File: src/rtl/close_to_b_pkg.sv
// Shared types and constants for the A-close-to-B requester.
// The optional PERF_CNT_EN build also uses the saturating increment helper below.
package close_to_b_pkg;

  localparam int CTB_W_DEF   = 12;
  localparam int CTB_TMO_DEF = 1024;

  // One-hot sequencer states; the encoding is visible on Dbg_State.
  typedef enum logic [4:0] {
    ST_IDLE = 5'b00001,
    ST_REQ  = 5'b00010,
    ST_WAIT = 5'b00100,
    ST_ACKW = 5'b01000,
    ST_OUT  = 5'b10000
  } state_t;

  localparam logic [1:0] ERR_OK    = 2'b00;
  localparam logic [1:0] ERR_ORDER = 2'b01;
  localparam logic [1:0] ERR_TMO   = 2'b10;

  function automatic int ctb_cnt_width(input int n);
    return (n < 2) ? 1 : $clog2(n);
  endfunction

  function automatic logic [15:0] sat_inc16(input logic [15:0] v);
    return (v == 16'hFFFF) ? v : v + 16'd1;
  endfunction

endpackage

File: src/rtl/close_to_b_watchdog.sv
// WAIT-phase cycle counter with synchronous clear and terminal-count flag.
// The flag rises once the count reaches TMO_CYC-1; the count never runs past it.
module close_to_b_watchdog
  import close_to_b_pkg::*;
#(
  parameter int TMO_CYC = CTB_TMO_DEF,
  parameter int CW      = ctb_cnt_width(TMO_CYC)
) (
  input  logic          i_clk,
  input  logic          i_rst_n,
  input  logic          i_inc,
  input  logic          i_clr,
  output logic [CW-1:0] o_cnt,
  output logic          o_tc
);

  logic [CW-1:0] r_cnt;
  logic          w_tc;

  assign w_tc = (r_cnt == CW'(TMO_CYC - 1));

  always_ff @(posedge i_clk or negedge i_rst_n) begin
    if (!i_rst_n) begin
      r_cnt <= '0;
    end else if (i_clr) begin
      r_cnt <= '0;
    end else if (i_inc && !w_tc) begin
      r_cnt <= r_cnt + 1'b1;
    end
  end

  assign o_cnt = r_cnt;
  assign o_tc  = w_tc;

endmodule

File: src/rtl/close_to_b_requester.sv
// Initiator-side sequencer for the A-close-to-B adjust engine: accepts (A,B), drives
// Start/Ack, captures the result and hands it downstream. Optional macro: PERF_CNT_EN.
module close_to_b_requester
  import close_to_b_pkg::*;
#(
  parameter int W       = CTB_W_DEF,
  parameter int TMO_CYC = CTB_TMO_DEF
) (
  input  logic         Clk,
  input  logic         Reset,
  input  logic         In_Valid,
  output logic         In_Ready,
  input  logic [W-1:0] In_A,
  input  logic [W-1:0] In_B,
  output logic         Eng_Start,
  output logic         Eng_Ack,
  output logic [W-1:0] Eng_Ain,
  output logic [W-1:0] Eng_Bin,
  input  logic         Eng_Qi,
  input  logic         Eng_Qc,
  input  logic         Eng_Qd,
  input  logic [W-1:0] Eng_A,
  output logic         Out_Valid,
  input  logic         Out_Ready,
  output logic [W-1:0] Out_A,
  output logic [W-1:0] Out_B,
  output logic [1:0]   Out_Err,
  output logic         Eng_Fault,
  output logic         Busy,
`ifdef PERF_CNT_EN
  output logic [15:0]  Cnt_Ok,
  output logic [15:0]  Cnt_Err,
  output logic [15:0]  Max_Lat,
`endif
  output logic [4:0]   Dbg_State
);

  localparam int CW = ctb_cnt_width(TMO_CYC);

  // Handshakes: a transfer happens on a rising edge where valid && ready; the source
  // holds its payload steady while valid is high and ready is low.
  state_t        r_state;
  logic          r_start;
  logic          r_ack;
  logic          r_fault;
  logic          r_out_valid;
  logic [W-1:0]  r_ain;
  logic [W-1:0]  r_bin;
  logic [W-1:0]  r_out_a;
  logic [W-1:0]  r_out_b;
  logic [1:0]    r_out_err;

  logic          w_in_ready;
  logic          w_accept;
  logic          w_handoff;
  logic          w_wd_inc;
  logic          w_wd_clr;
  logic          w_wd_tc;
  logic [CW-1:0] w_wd_cnt;
  logic          w_unused_sink;

  assign w_in_ready = (r_state == ST_IDLE) && !r_fault;
  assign w_accept   = w_in_ready && In_Valid;
  assign w_handoff  = (r_state == ST_OUT) && Out_Ready;
  assign w_wd_inc   = (r_state == ST_WAIT);
  assign w_wd_clr   = w_handoff;

  close_to_b_watchdog #(
    .TMO_CYC (TMO_CYC),
    .CW      (CW)
  ) u_watchdog (
    .i_clk   (Clk),
    .i_rst_n (Reset),
    .i_inc   (w_wd_inc),
    .i_clr   (w_wd_clr),
    .o_cnt   (w_wd_cnt),
    .o_tc    (w_wd_tc)
  );

  always_ff @(posedge Clk or negedge Reset) begin
    if (!Reset) begin
      r_state     <= ST_IDLE;
      r_start     <= 1'b0;
      r_ack       <= 1'b0;
      r_fault     <= 1'b0;
      r_out_valid <= 1'b0;
      r_ain       <= '0;
      r_bin       <= '0;
      r_out_a     <= '0;
      r_out_b     <= '0;
      r_out_err   <= ERR_OK;
    end else begin
      case (r_state)
        ST_IDLE: begin
          if (w_accept) begin
            r_ain   <= In_A;
            r_bin   <= In_B;
            r_out_b <= In_B;
            if (In_A < In_B) begin
              r_start <= 1'b1;
              r_state <= ST_REQ;
            end else begin
              // A>=B: the engine would never converge, so skip it entirely.
              r_out_a     <= In_A;
              r_out_err   <= ERR_ORDER;
              r_out_valid <= 1'b1;
              r_state     <= ST_OUT;
            end
          end
        end
        ST_REQ: begin
          if (!Eng_Qi) begin
            r_start <= 1'b0;
            r_state <= ST_WAIT;
          end
        end
        ST_WAIT: begin
          if (Eng_Qd) begin
            r_out_a   <= Eng_A;
            r_out_err <= ERR_OK;
            r_ack     <= 1'b1;
            r_state   <= ST_ACKW;
          end else if (w_wd_tc) begin
            // No Ack on timeout: the engine is presumed stuck until reset.
            r_out_a     <= Eng_A;
            r_out_err   <= ERR_TMO;
            r_fault     <= 1'b1;
            r_out_valid <= 1'b1;
            r_state     <= ST_OUT;
          end
        end
        ST_ACKW: begin
          if (Eng_Qi) begin
            r_ack       <= 1'b0;
            r_out_valid <= 1'b1;
            r_state     <= ST_OUT;
          end
        end
        ST_OUT: begin
          if (Out_Ready) begin
            r_out_valid <= 1'b0;
            r_state     <= ST_IDLE;
          end
        end
        default: begin
          r_start     <= 1'b0;
          r_ack       <= 1'b0;
          r_out_valid <= 1'b0;
          r_state     <= ST_IDLE;
        end
      endcase
    end
  end

  assign In_Ready  = w_in_ready;
  assign Eng_Start = r_start && !r_fault;
  assign Eng_Ack   = r_ack && !r_fault;
  assign Eng_Ain   = r_ain;
  assign Eng_Bin   = r_bin;
  assign Out_Valid = r_out_valid;
  assign Out_A     = r_out_a;
  assign Out_B     = r_out_b;
  assign Out_Err   = r_out_err;
  assign Eng_Fault = r_fault;
  assign Busy      = (r_state != ST_IDLE);
  assign Dbg_State = r_state;

`ifdef PERF_CNT_EN
  logic [15:0] r_cnt_ok;
  logic [15:0] r_cnt_err;
  logic [15:0] r_max_lat;
  logic [15:0] w_wd_lat;

  assign w_wd_lat = 16'(w_wd_cnt);

  always_ff @(posedge Clk or negedge Reset) begin
    if (!Reset) begin
      r_cnt_ok  <= '0;
      r_cnt_err <= '0;
      r_max_lat <= '0;
    end else begin
      if (w_handoff) begin
        if (r_out_err == ERR_OK) begin
          r_cnt_ok <= sat_inc16(r_cnt_ok);
        end else begin
          r_cnt_err <= sat_inc16(r_cnt_err);
        end
      end
      if ((r_state == ST_WAIT) && Eng_Qd && (w_wd_lat > r_max_lat)) begin
        r_max_lat <= w_wd_lat;
      end
    end
  end

  assign Cnt_Ok        = r_cnt_ok;
  assign Cnt_Err       = r_cnt_err;
  assign Max_Lat       = r_max_lat;
  assign w_unused_sink = Eng_Qc;
`else
  // Qc carries no decision here; only Qd ends the WAIT phase.
  assign w_unused_sink = Eng_Qc ^ (^w_wd_cnt);
`endif

endmodule

File: config.mk
export PLATFORM = asap7
export DESIGN_NAME = close_to_b_requester
export DESIGN_NICKNAME = d
export VERILOG_FILES = /design/src/rtl/close_to_b_pkg.sv /design/src/rtl/close_to_b_watchdog.sv /design/src/rtl/close_to_b_requester.sv
export SDC_FILE = /design/constraint.sdc
export NUM_CORES = 1
export LEC_CHECK = 0
export BUFFER_PORTS_ARGS = -buffer_cell BUFx2_ASAP7_75t_R
export CAP_MARGIN = 10
export CORE_MARGIN = 1.2
export CORE_UTILIZATION = 55
export CORNER = WC
export DETAILED_ROUTE_END_ITERATION = 7
export GPL_ROUTABILITY_DRIVEN = 0
export PLACE_DENSITY_LB_ADDON = 0.12
export SKIP_LAST_GASP = 1
export SYNTH_ARGS = -nofsm -noshare
export SYNTH_HDL_FRONTEND = slang
export SYNTH_SLANG_ARGS = --single-unit
File: constraint.sdc
# times in ps, capacitances in fF
create_clock -name Clk -period 1710 [get_ports Clk]
set_clock_uncertainty 20 [all_clocks]
set_input_delay 171 -clock Clk [delete_from_list [all_inputs] [get_ports Clk]]
set_output_delay 171 -clock Clk [all_outputs]
set_load 1 [all_outputs]
==> results.yml, run 1 <==
outcome:
  status: "finished, final reports clean"
clock_tree:
  htree_levels: 3
  clock_sink_count: 57
  cts-buffers-inserted: 9
  clock_latency_ps: 92
  cts_hold_buf: 0
  cts_setup_buffers: 0
  clk_pin_slew_ps: 46
  post_cts.resized_instances: 0
  master_cell_of_the_clock_root_buffer: "BUFx2_ASAP7_75t_R"
  clk_path_buf_depth: 2
  cts_tree: "built"
floorplan:
  core_um2: 85.8
  num_rows: 34
  initial_utilization_pct: 56.7
  die_h_um: 11.8
  floorplan.die.width_um: 11.8
  die-area_um2: 139
  top_level_ports: 104
global_routing:
  grt_start_max_net_pins: 31
  globalRouteOverflowTotal: 0
  gr-usage-m3_pct: 16.5
  via_count_of_the_first_global_routing_pass: 3477
  global_route.usage.m4_pct: 3.41
  gr-usage-m2_pct: 21.7
  wire_length_of_the_first_global_routing_pass_um: 1650
  grt_util_all_layers_pct: 9.25
  busiest_layer: "M2"
worst_setup_path:
  start_kind: "flop"
  timing.critical_path.slowest_cell_delay_ps: 147
  critical_path_arrival_ps: 704
  timing.setup.critical_path_class: "flop to flop"
  timing.critical_path.required_ps: 1754
  critical_path.endpoint_type: "flop"
  worst_path_cell_chain: "AND4x1, AND2x4, OA211x2, AO21x1, AO31x2, OA21x2"
  maximum_fanout_encountered_on_the_critical_timing_path: 25
  cp_slowest_cell: "DFFASRHQNx1_ASAP7_75t_R"
  r2r_setup_slack_ps: 1049
timing:
  finalSetupViolations: 0
  unrepaired_setup_endpoints_after_global_routing: "false"
  layout_min_cycle_time_ps: 661
  postLayoutSetupSlackWorst_ps: 1049
  post-route-period-util_pct: 38.6
  normalized_max_slew_margin_pct: 24.1
  slew_viol_final: 0
  hold_viol: 0
  fmaxAchievable_mhz: 1510
  setup_total_negative_slack_ps: 0
  worst_slew_pin_slew_ps: 243
synthesis:
  asr_flop_ratio_synth_pct: 100
  synthTopCellsByArea: "DFFASRHQNx1_ASAP7_75t_R 44%, AO21x1_ASAP7_75t_R 8.8%, INVx1_ASAP7_75t_R 5.8%"
  synth_ff_type: "DFFASRHQNx1_ASAP7_75t_R"
  yosysSeqAreaShare_pct: 44.4
  yosys_warnings: 1
  ffs_latches_synth: 57
  syn_area_um2: 48.6
  top_count_cell_post_synth: "INVx1_ASAP7_75t_R"
  synth_top_cell_area_share_pct: 44.4
  syn_inst: 363
  synth_largest_area_cell: "DFFASRHQNx1_ASAP7_75t_R"
  synthTopCellsByCount: "64 x INVx1_ASAP7_75t_R, 57 x DFFASRHQNx1_ASAP7_75t_R, 49 x AO21x1_ASAP7_75t_R"
  yosys.cell_types.count: 39
  synth_area_per_cell_um2: 0.134
drt:
  wire_per_inst_um: 1.79
  detailedRoute.firstPassIterationCount: 3
  drt-initial-drc-count: 122
  via_count: 3682
  drt_drc_violations_left: 0
  antenna_left: 0
  vias_per_cell: 6.35
  totalWireLength_um: 1040
pwr:
  p_sw_w: 0.0000372
  clock_power_share_pct: 22.0
  cellPowerDensity_nw_per_um2: 1720
  power.static_leakage_nw: 657
  peakVddDrop_mv: 0.613
  combinational_share_of_power_pct: 42.3
  switching_share_pct: 36.2
  share_seq_of_total_power_pct: 35.7
  internal_pwr_total_w: 0.0000650
placed_design:
  dp.final_hpwl_um: 798
  numPortBuffers: 102
  dp_worst_setup_slack_ps: 1061
cells_and_area:
  fill_cells: 492
  layout_cell_share_with_drive_strength_beyond_1_pct: 39.1
  area_growth_syn_to_layout_pct: 23.3
  footprint_of_the_multi_input_gates_um2: 21.8
  insertedDiodeCount: 0
  final_nets: 550
  sequential_cell_area_um2: 21.6
min_path:
  min_path_type: "flop to flop"
job:
  max-cap-violations: 0
[through the flow]
| step | instance area [um^2] | hold WS [ps] | util, % | power [W] | cells |
|---|---|---|---|---|---|
| final | 60.0 | 63.9 | 69.9 | 0.000103 | 580 |
| after global routing | 60.0 | 61.4 | 69.9 | 0.000107 | 580 |
| after CTS | 60.0 | 64.1 | 69.9 | 0.000103 | 580 |
| after detailed placement | 58.4 | 65.3 | 68.1 | 0.0000811 | 564 |
| after global placement | 58.4 | 64.2 | 68.1 | 0.0000803 | 564 |
| after floorplan | 51.1 | 61.2 | - | 0.0000701 | 419 |
[cell families (layout without fill, tap and decap cells)]
logic type	after synthesis	after routing	share of synthesized area (%)
and+or+nand+nor	103	103	19.8
AOI/OAI and AO/OA	95	95	20.5
xor gates and xnor gates	12	12	3.96
adders and majority gates	2	2	0.540
other	1	57	0.0899
buffers and inverters	93	186	10.7
DFF	57	57	44.4
[registers in the layout, indices dropped and copies added (netlist names)]
name	cells
r_ack	1
Dbg_State	5
Out_B	12
r_start	1
u_watchdog.o_cnt	10
Eng_Ain	12
Out_Valid	1
Out_Err	2
Eng_Fault	1
Out_A	12
[routing by layer]
layer | up-vias | wire, um
M1 | 1414 | -
M2 | 1938 | 383
M3 | 264 | 447
M4 | 66 | 131
M5 | 0 | 76
M6 | 0 | 0
M7 | - | 0
[power by group through the flow]
stage	Combinational (W)	Sequential (W)	Clock, W
after global routing	0.0000462	0.0000372	0.0000239
after floorplan	0.0000348	0.0000353	0
after CTS	0.0000439	0.0000367	0.0000227
after global placement	0.0000431	0.0000372	0
final	0.0000436	0.0000367	0.0000226
after detailed placement	0.0000437	0.0000374	0
[critical path: cells and delay by family (launching register included)]
family | cells | cell delay (ps)
and+or+nand+nor | 2 | 204
AOI/OAI and AO/OA | 4 | 250
DFF | 1 | 147
[area by class of cell]
cell class                 count  area share (%)
sequential                    57            36.0
inverter                      67            4.96
timing repair buffer         103            12.5
clock buffer                  15            2.55
tap                           68            3.31
clock inverter                 1           0.122
multi-input combinational    212            36.3
tie                           57            4.16
[cells in the final DEF (no fill, tap or decap), types with 4 or more instances in the layout]
| master | netlist | layout |
|---|---|---|
| AND2x2_ASAP7_75t_R | 31 | 31 |
| AND3x1_ASAP7_75t_R | 24 | 24 |
| AND5x1_ASAP7_75t_R | 4 | 4 |
| AO21x1_ASAP7_75t_R | 49 | 49 |
| AO32x1_ASAP7_75t_R | 4 | 4 |
| AOI21x1_ASAP7_75t_R | 4 | 4 |
| BUFx2_ASAP7_75t_R | 23 | 113 |
| DFFASRHQNx1_ASAP7_75t_R | 57 | 57 |
| INVx1_ASAP7_75t_R | 64 | 64 |
| NAND2x1_ASAP7_75t_R | 17 | 17 |
| NOR2x1_ASAP7_75t_R | 5 | 5 |
| OA21x2_ASAP7_75t_R | 17 | 17 |
| OAI21x1_ASAP7_75t_R | 5 | 5 |
| OR2x2_ASAP7_75t_R | 4 | 4 |
| OR3x1_ASAP7_75t_R | 6 | 6 |
| TIEHIx1_ASAP7_75t_R | 1 | 57 |
| XNOR2x2_ASAP7_75t_R | 7 | 7 |
| XOR2x2_ASAP7_75t_R | 5 | 5 |
[path summary, 6_finish.rpt]
check,from,to,depth (start not counted)
setup reg to reg,Dbg_State[3],Out_A[3],6
hold / removal,Out_Valid,Out_Valid,1
setup / recovery,Dbg_State[3],Out_A[3],6
min in group asynchronous,Reset,Out_A[8],1
hold reg to reg,Out_Valid,Out_Valid,1
max in group asynchronous,Reset,Dbg_State[0],2
No activity file was read; power rests on OpenSTA's default activity.
==> run 2, diff against run 1 <==
--- a/config.mk
+++ b/config.mk
@@ -5,6 +5,7 @@
 export SDC_FILE = /design/constraint.sdc
 export NUM_CORES = 1
 export LEC_CHECK = 0
+export ABC_AREA = 1
 export BUFFER_PORTS_ARGS = -buffer_cell BUFx2_ASAP7_75t_R
 export CAP_MARGIN = 10
 export CORE_MARGIN = 1.2
==> constraint.sdc (replaced) <==
# times in ps, capacitances in fF
create_clock -name Clk -period 690 [get_ports Clk]
set_clock_uncertainty 20 [all_clocks]
set_input_delay 69 -clock Clk [delete_from_list [all_inputs] [get_ports Clk]]
set_output_delay 69 -clock Clk [all_outputs]
set_load 1 [all_outputs]
==> run 2 against run 1 <==
  * Global-route usage fell by 0.33 points
  * Die area rose by 13%
  * Core utilization rose by 0.36 points
  * Flip-flop and latch count did not move
  * Final cell count rose by 20%
  * Hold slack got worse by 63 ps
  * Critical path depth rose by 3
  * Critical path type unchanged
  * Critical endpoint is now Out_Err[0]
  * Largest cell class unchanged
  * Highest routed layer unchanged
==> results.yml, run 2 <==
worst_setup_path:
  cp_slowest_cell: "DFFASRHQNx1_ASAP7_75t_R"
  critical_path_arrival_ps: 632
  worst_path_cell_chain: "NAND2x1, NOR2x1, NAND3x1, INVx2, NOR2x2, INVx2, OAI21x1, NOR2x1, OAI21x1"
  start_kind: "flop"
  timing.critical_path.slowest_cell_delay_ps: 120
  r2r_start: "Dbg_State[0]"
  timing.setup.critical_path_class: "flop to flop"
  critical_path.endpoint_type: "flop"
  critical_path.top_delay_family: "simple AND/OR/NAND/NOR gates"
  cp_num_cells: 9
  critPathBufInv: 2
  critical_path.startpoint: "Dbg_State[0]"
  timing.critical_path.required_ps: 728
  maximum_fanout_encountered_on_the_critical_timing_path: 18
  worst-r2r-cell-count: 9
timing:
  finalSetupViolations: 0
  hold_viol: 0
  worst_slew_pin_slew_ps: 243
  setup_total_negative_slack_ps: 0
  unrepaired_setup_endpoints_after_global_routing: "false"
  post-route-period-util_pct: 86.1
  fmaxAchievable_mhz: 1680
  layout_min_cycle_time_ps: 594
  holdWs_ps: 1.18
  normalized_max_slew_margin_pct: 24.0
  slew_viol_final: 0
global_routing:
  grt_util_all_layers_pct: 8.92
  grt_start_max_net_pins: 49
  globalRouteOverflowTotal: 0
  wire_length_of_the_first_global_routing_pass_um: 1890
  via_count_of_the_first_global_routing_pass: 4118
drt:
  detailedRoute.firstPassIterationCount: 4
  antenna_left: 0
  routedLengthm2_um: 403
  drt-initial-drc-count: 83
  detailroute.wirelength.m4_um: 94
  vias_per_cell: 5.93
  drt_drc_violations_left: 0
  via_count: 4139
  totalWireLength_um: 1120
  dr_wl_m3_um: 551
  wire_per_inst_um: 1.60
synthesis:
  yosys.cell_types.count: 29
  synthTopCellsByCount: "79 x INVx1_ASAP7_75t_R, 57 x DFFASRHQNx1_ASAP7_75t_R, 50 x NOR2x1_ASAP7_75t_R"
  syn_area_um2: 56.8
  synthTopCellsByArea: "DFFASRHQNx1_ASAP7_75t_R 38%, OAI21x1_ASAP7_75t_R 8.4%, NOR2x1_ASAP7_75t_R 7.7%"
  synth_largest_area_cell: "DFFASRHQNx1_ASAP7_75t_R"
  synth_ff_type: "DFFASRHQNx1_ASAP7_75t_R"
  synth_area_per_cell_um2: 0.129
  syn_inst: 441
  top_count_cell_post_synth: "INVx1_ASAP7_75t_R"
  asr_flop_ratio_synth_pct: 100
  yosys_warnings: 1
  synth_top_cell_area_share_pct: 38.0
  yosysSeqAreaShare_pct: 38.0
  ffs_latches_synth: 57
pwr:
  clock_power_share_pct: 21.3
  share_seq_of_total_power_pct: 35.3
  power_w: 0.000271
  p_sw_w: 0.000105
  internal_pwr_total_w: 0.000166
  switching_share_pct: 38.7
  power.static_leakage_nw: 736
  combinational_share_of_power_pct: 43.5
  cellPowerDensity_nw_per_um2: 3830
  peakVddDrop_mv: 2.03
floorplan:
  top_level_ports: 104
  die_h_um: 12.6
  floorplan.die.width_um: 12.6
  num_rows: 37
  initial_utilization_pct: 56.3
  die-area_um2: 158
  core_um2: 101
cells_and_area:
  final_nets: 662
  most_common_cell_after_layout_fill_and_taps_aside: "BUFx2_ASAP7_75t_R"
  mostFrequentLayoutCells: "143 x BUFx2_ASAP7_75t_R, 79 x INVx1_ASAP7_75t_R, 57 x DFFASRHQNx1_ASAP7_75t_R, 57 x TIEHIx1_ASAP7_75t_R, 50 x NOR2x1_ASAP7_75t_R"
  layout_cell_share_with_drive_strength_beyond_1_pct: 33.2
  fill_cells: 546
  area_growth_syn_to_layout_pct: 24.9
  insertedDiodeCount: 0
min_path:
  min_path_type: "primary input to asynchronous set/reset pin"
clock_tree:
  cts_setup_buffers: 0
  clk_pin_slew_ps: 46
  clock_sink_count: 57
  post_cts.resized_instances: 0
  clk_path_buf_depth: 2
  clock_latency_ps: 92
  htree_levels: 3
  master_cell_of_the_clock_root_buffer: "BUFx2_ASAP7_75t_R"
  cts_tree: "built"
  cts-buffers-inserted: 9
job:
  max-cap-violations: 0
outcome:
  status: "finished, final reports clean"
placed_design:
  numPortBuffers: 102
  dp.final_hpwl_um: 866
-- run 2: cell count changes after synthesis, sizes merged, moves of 4 or more --
cell	before	now
AND2	32	18
AND3	24	7
AO21	49	41
AO32	4	0
INV	67	83
NAND2	18	58
NAND3	1	16
NOR2	5	52
NOR3	0	4
OA21	17	0
OAI21	5	41
XOR2	5	11
-- run 2: through the flow --
step	utilization, %	instances	worst slack (ps)	area, um^2
2_1_floorplan	-	497	179	59.2
3_3_place_gp	66.6	654	119	67.2
3_5_place_dp	66.6	654	108	67.2
4_1_cts	70.3	698	99.0	70.9
5_1_grt	70.3	698	72.1	70.9
6_report	70.3	698	96.0	70.9
-- run 2: area by class of cell --
class / instances / area (um^2) / share of cell area, %
multi-input cells: 275 / 29.3 / 41.3
flip-flops and latches: 57 / 21.6 / 30.5
repair buffers: 136 / 9.96 / 14.0
inverters: 83 / 3.72 / 5.24
tie cells: 57 / 2.49 / 3.52
well taps: 74 / 2.16 / 3.04
clock buffers: 15 / 1.60 / 2.26
clock inverters: 1 / 0.0729 / 0.103
-- run 2: layer usage --
layer | global-route usage, % | up-vias | share of wire (%)
M1 | - | 1648 | -
M2 | 19.3 | 2174 | 36
M3 | 17.6 | 237 | 49
M4 | 2.70 | 80 | 8.4
M5 | 4.15 | 0 | 6.3
M6 | 0 | 0 | 0
M7 | 0 | - | 0
-- run 2: final timing paths --
path	endpoint	slack (ps)
hold reg to reg	u_watchdog.o_cnt[7]	59
setup / recovery	Out_Err[0]	96
hold / removal	Out_B[0]	1
min in group Clk	Out_B[0]	11
max in group asynchronous	Out_Err[0]	483
setup reg to reg	Out_Err[0]	96
-- run 2: what timing repair did --
item	4_1_cts	5_1_grt
endpoints found under the setup margin	0	0
endpoints found under the hold margin	71	0
hold buffers	28	0
-- run 2: cells by family (layout without fill, tap and decap cells) --
logic type,count (synthesis),count (layout),share of synthesized area [%]
flip-flops,57,57,38.0
other,1,57,0.0770
buffers and inverters,108,235,10.3
XOR/XNOR,20,20,5.65
AND/OR/NAND/NOR,165,165,29.4
AO/OA/AOI/OAI,90,90,16.5
-- run 2: power by group through the flow --
stage          clock [W]  sequential, W  combinational [W]
2_1_floorplan          0      0.0000942          0.0000943
3_3_place_gp           0      0.0000976           0.000115
3_5_place_dp           0      0.0000979           0.000116
4_1_cts        0.0000585      0.0000957           0.000119
5_1_grt        0.0000610      0.0000967           0.000126
6_report       0.0000577      0.0000956           0.000118
==> run 3, diff against run 2 <==
--- a/config.mk
+++ b/config.mk
@@ -6,11 +6,12 @@
 export NUM_CORES = 1
 export LEC_CHECK = 0
 export ABC_AREA = 1
-export BUFFER_PORTS_ARGS = -buffer_cell BUFx2_ASAP7_75t_R
+export BUFFER_PORTS_ARGS = -buffer_cell BUFx3_ASAP7_75t_R
 export CAP_MARGIN = 10
 export CORE_MARGIN = 1.2
 export CORE_UTILIZATION = 55
 export CORNER = WC
+export CTS_CLUSTER_DIAMETER = 50
 export DETAILED_ROUTE_END_ITERATION = 7
 export GPL_ROUTABILITY_DRIVEN = 0
 export PLACE_DENSITY_LB_ADDON = 0.12
==> run 3 against run 2 <==
  * Setup slack got worse by 12 ps
  * Final cell count rose by 0.43%
  * Maximum frequency fell by 1.9%
  * Sequential power barely moved
  * Wire length rose by 1.4%
  * Clock power fell by 3%
  * Largest cell class unchanged
==> results.yml, run 3 (synthesis results as in run 2) <==
worst_setup_path:
  worst_path_cell_chain: "NAND2x1, NOR2x1, NAND3x1, INVx2, NOR2x2, INVx2, OAI21x1, NOR2x1, OAI21x1"
  r2r_setup_slack_ps: 84
  critical_path_arrival_ps: 647
  cp_slowest_cell: "DFFASRHQNx1_ASAP7_75t_R"
  start_kind: "flop"
  maximum_fanout_encountered_on_the_critical_timing_path: 18
  critical_path.endpoint_type: "flop"
  timing.critical_path.required_ps: 732
  timing.critical_path.slowest_cell_delay_ps: 120
  timing.setup.critical_path_class: "flop to flop"
timing:
  finalSetupViolations: 0
  holdWs_ps: 4.47
  post-route-period-util_pct: 87.8
  fmaxAchievable_mhz: 1650
  unrepaired_setup_endpoints_after_global_routing: "false"
  setup_total_negative_slack_ps: 0
  layout_min_cycle_time_ps: 606
  normalized_max_slew_margin_pct: 22.0
  worst_slew_pin_slew_ps: 250
  slew_viol_final: 0
  hold_viol: 0
cells_and_area:
  most_common_cell_after_layout_fill_and_taps_aside: "BUFx3_ASAP7_75t_R"
  mostFrequentLayoutCells: "103 x BUFx3_ASAP7_75t_R, 79 x INVx1_ASAP7_75t_R, 57 x DFFASRHQNx1_ASAP7_75t_R, 57 x TIEHIx1_ASAP7_75t_R, 50 x NOR2x1_ASAP7_75t_R"
  layout_cell_share_with_drive_strength_beyond_1_pct: 33.5
  final_util_pct: 71.9
  area_growth_syn_to_layout_pct: 27.7
  stdcell_area_um2: 72.5
  insertedDiodeCount: 0
  final_nets: 666
  final_cell_count_no_fill: 701
placed_design:
  numPlacedInstances: 654
  numPortBuffers: 102
  placement.cell_area_um2: 68.6
  dp.final_hpwl_um: 885
clock_tree:
  cts_tree: "built"
  htree_levels: 3
  clk_pin_slew_ps: 45
  post_cts.resized_instances: 0
  master_cell_of_the_clock_root_buffer: "BUFx2_ASAP7_75t_R"
  cts_setup_buffers: 0
  clock_sink_count: 57
  clock_latency_ps: 94
  clk_path_buf_depth: 2
  cts-buffers-inserted: 9
pwr:
  internal_pwr_total_w: 0.000169
  p_sw_w: 0.000105
  clock_power_share_pct: 20.4
  peakVddDrop_mv: 1.82
  cellPowerDensity_nw_per_um2: 3790
  combinational_share_of_power_pct: 44.8
  switching_share_pct: 38.3
  share_seq_of_total_power_pct: 34.8
  power.static_leakage_nw: 805
drt:
  totalWireLength_um: 1140
  drt-initial-drc-count: 108
  detailedRoute.firstPassIterationCount: 4
  drt_drc_violations_left: 0
  antenna_left: 0
  wire_per_inst_um: 1.62
  via_count: 4118
  vias_per_cell: 5.87
floorplan:
  floorplan.die.width_um: 12.6
  core_um2: 101
  initial_utilization_pct: 56.3
  die_h_um: 12.6
  die-area_um2: 158
  num_rows: 37
  top_level_ports: 104
outcome:
  status: "finished, final reports clean"
job:
  max-cap-violations: 0
global_routing:
  grt_start_max_net_pins: 49
  via_count_of_the_first_global_routing_pass: 4093
  wire_length_of_the_first_global_routing_pass_um: 1900
  grt_util_all_layers_pct: 9.09
  globalRouteOverflowTotal: 0
min_path:
  min_path_type: "primary input to asynchronous set/reset pin"
==> run 3: area by class of cell <==
| type | count | area, um^2 |
|---|---|---|
| flip-flops and latches | 57 | 21.6 |
| clock buffers | 14 | 1.49 |
| tie cells | 57 | 2.49 |
| inverters | 83 | 3.72 |
| repair buffers | 140 | 11.7 |
| fillers | 553 | 28.3 |
| multi-input cells | 275 | 29.3 |
| well taps | 74 | 2.16 |
| clock inverters | 1 | 0.0729 |
==> run 3: power by group through the flow <==
stage	sequential, W	combinational (W)	clock [W]
after floorplan	0.0000942	0.0000943	0
after global placement	0.0000975	0.000120	0
after detailed placement	0.0000980	0.000121	0
after CTS	0.0000960	0.000124	0.0000566
after global routing	0.0000969	0.000131	0.0000593
final	0.0000958	0.000123	0.0000560
==> run 3: final timing paths <==
path | cells past startpoint | endpoint | from
min in group Clk | 3 | Eng_Ain[0] | In_A[0]
setup reg to reg | 9 | Out_Err[1] | Dbg_State[0]
max in group asynchronous | 3 | Out_A[10] | Reset
hold reg to reg | 1 | u_watchdog.o_cnt[7] | u_watchdog.o_cnt[7]
setup / recovery | 9 | Out_Err[1] | Dbg_State[0]
hold / removal | 2 | Out_A[5] | Reset
==> run 3: repair_timing <==
action                                  in CTS  in global routing
hold buffers                                28                  4
endpoints found under the setup margin       0                  0
hold endpoints to repair                    70                  4
==> run 3: routing by layer <==
layer  GRT usage [%]  up-vias  routed length [um]
M1                 -     1655                   -
M2              19.7     2140                 399
M3              18.1      250                 559
M4              2.80       73                 110
M5              4.02        0                  65
M6                 0        0                   0
M7                 0        -                   0
==> run 3: critical path: cells and delay by family (launching register included) <==
family	cells	cell delay [ps]
AOI/OAI and AO/OA	2	84
buffers and inverters	2	93
DFF	1	120
and+or+nand+nor	5	252
==> run 3: per-stage QoR <==
step / total power, W / worst slack (ps)
detailed placement: 0.000219 / 93.9
global placement: 0.000218 / 105
global route: 0.000287 / 57.8
floorplan: 0.000189 / 179
CTS: 0.000277 / 86.0
finish: 0.000275 / 84.4
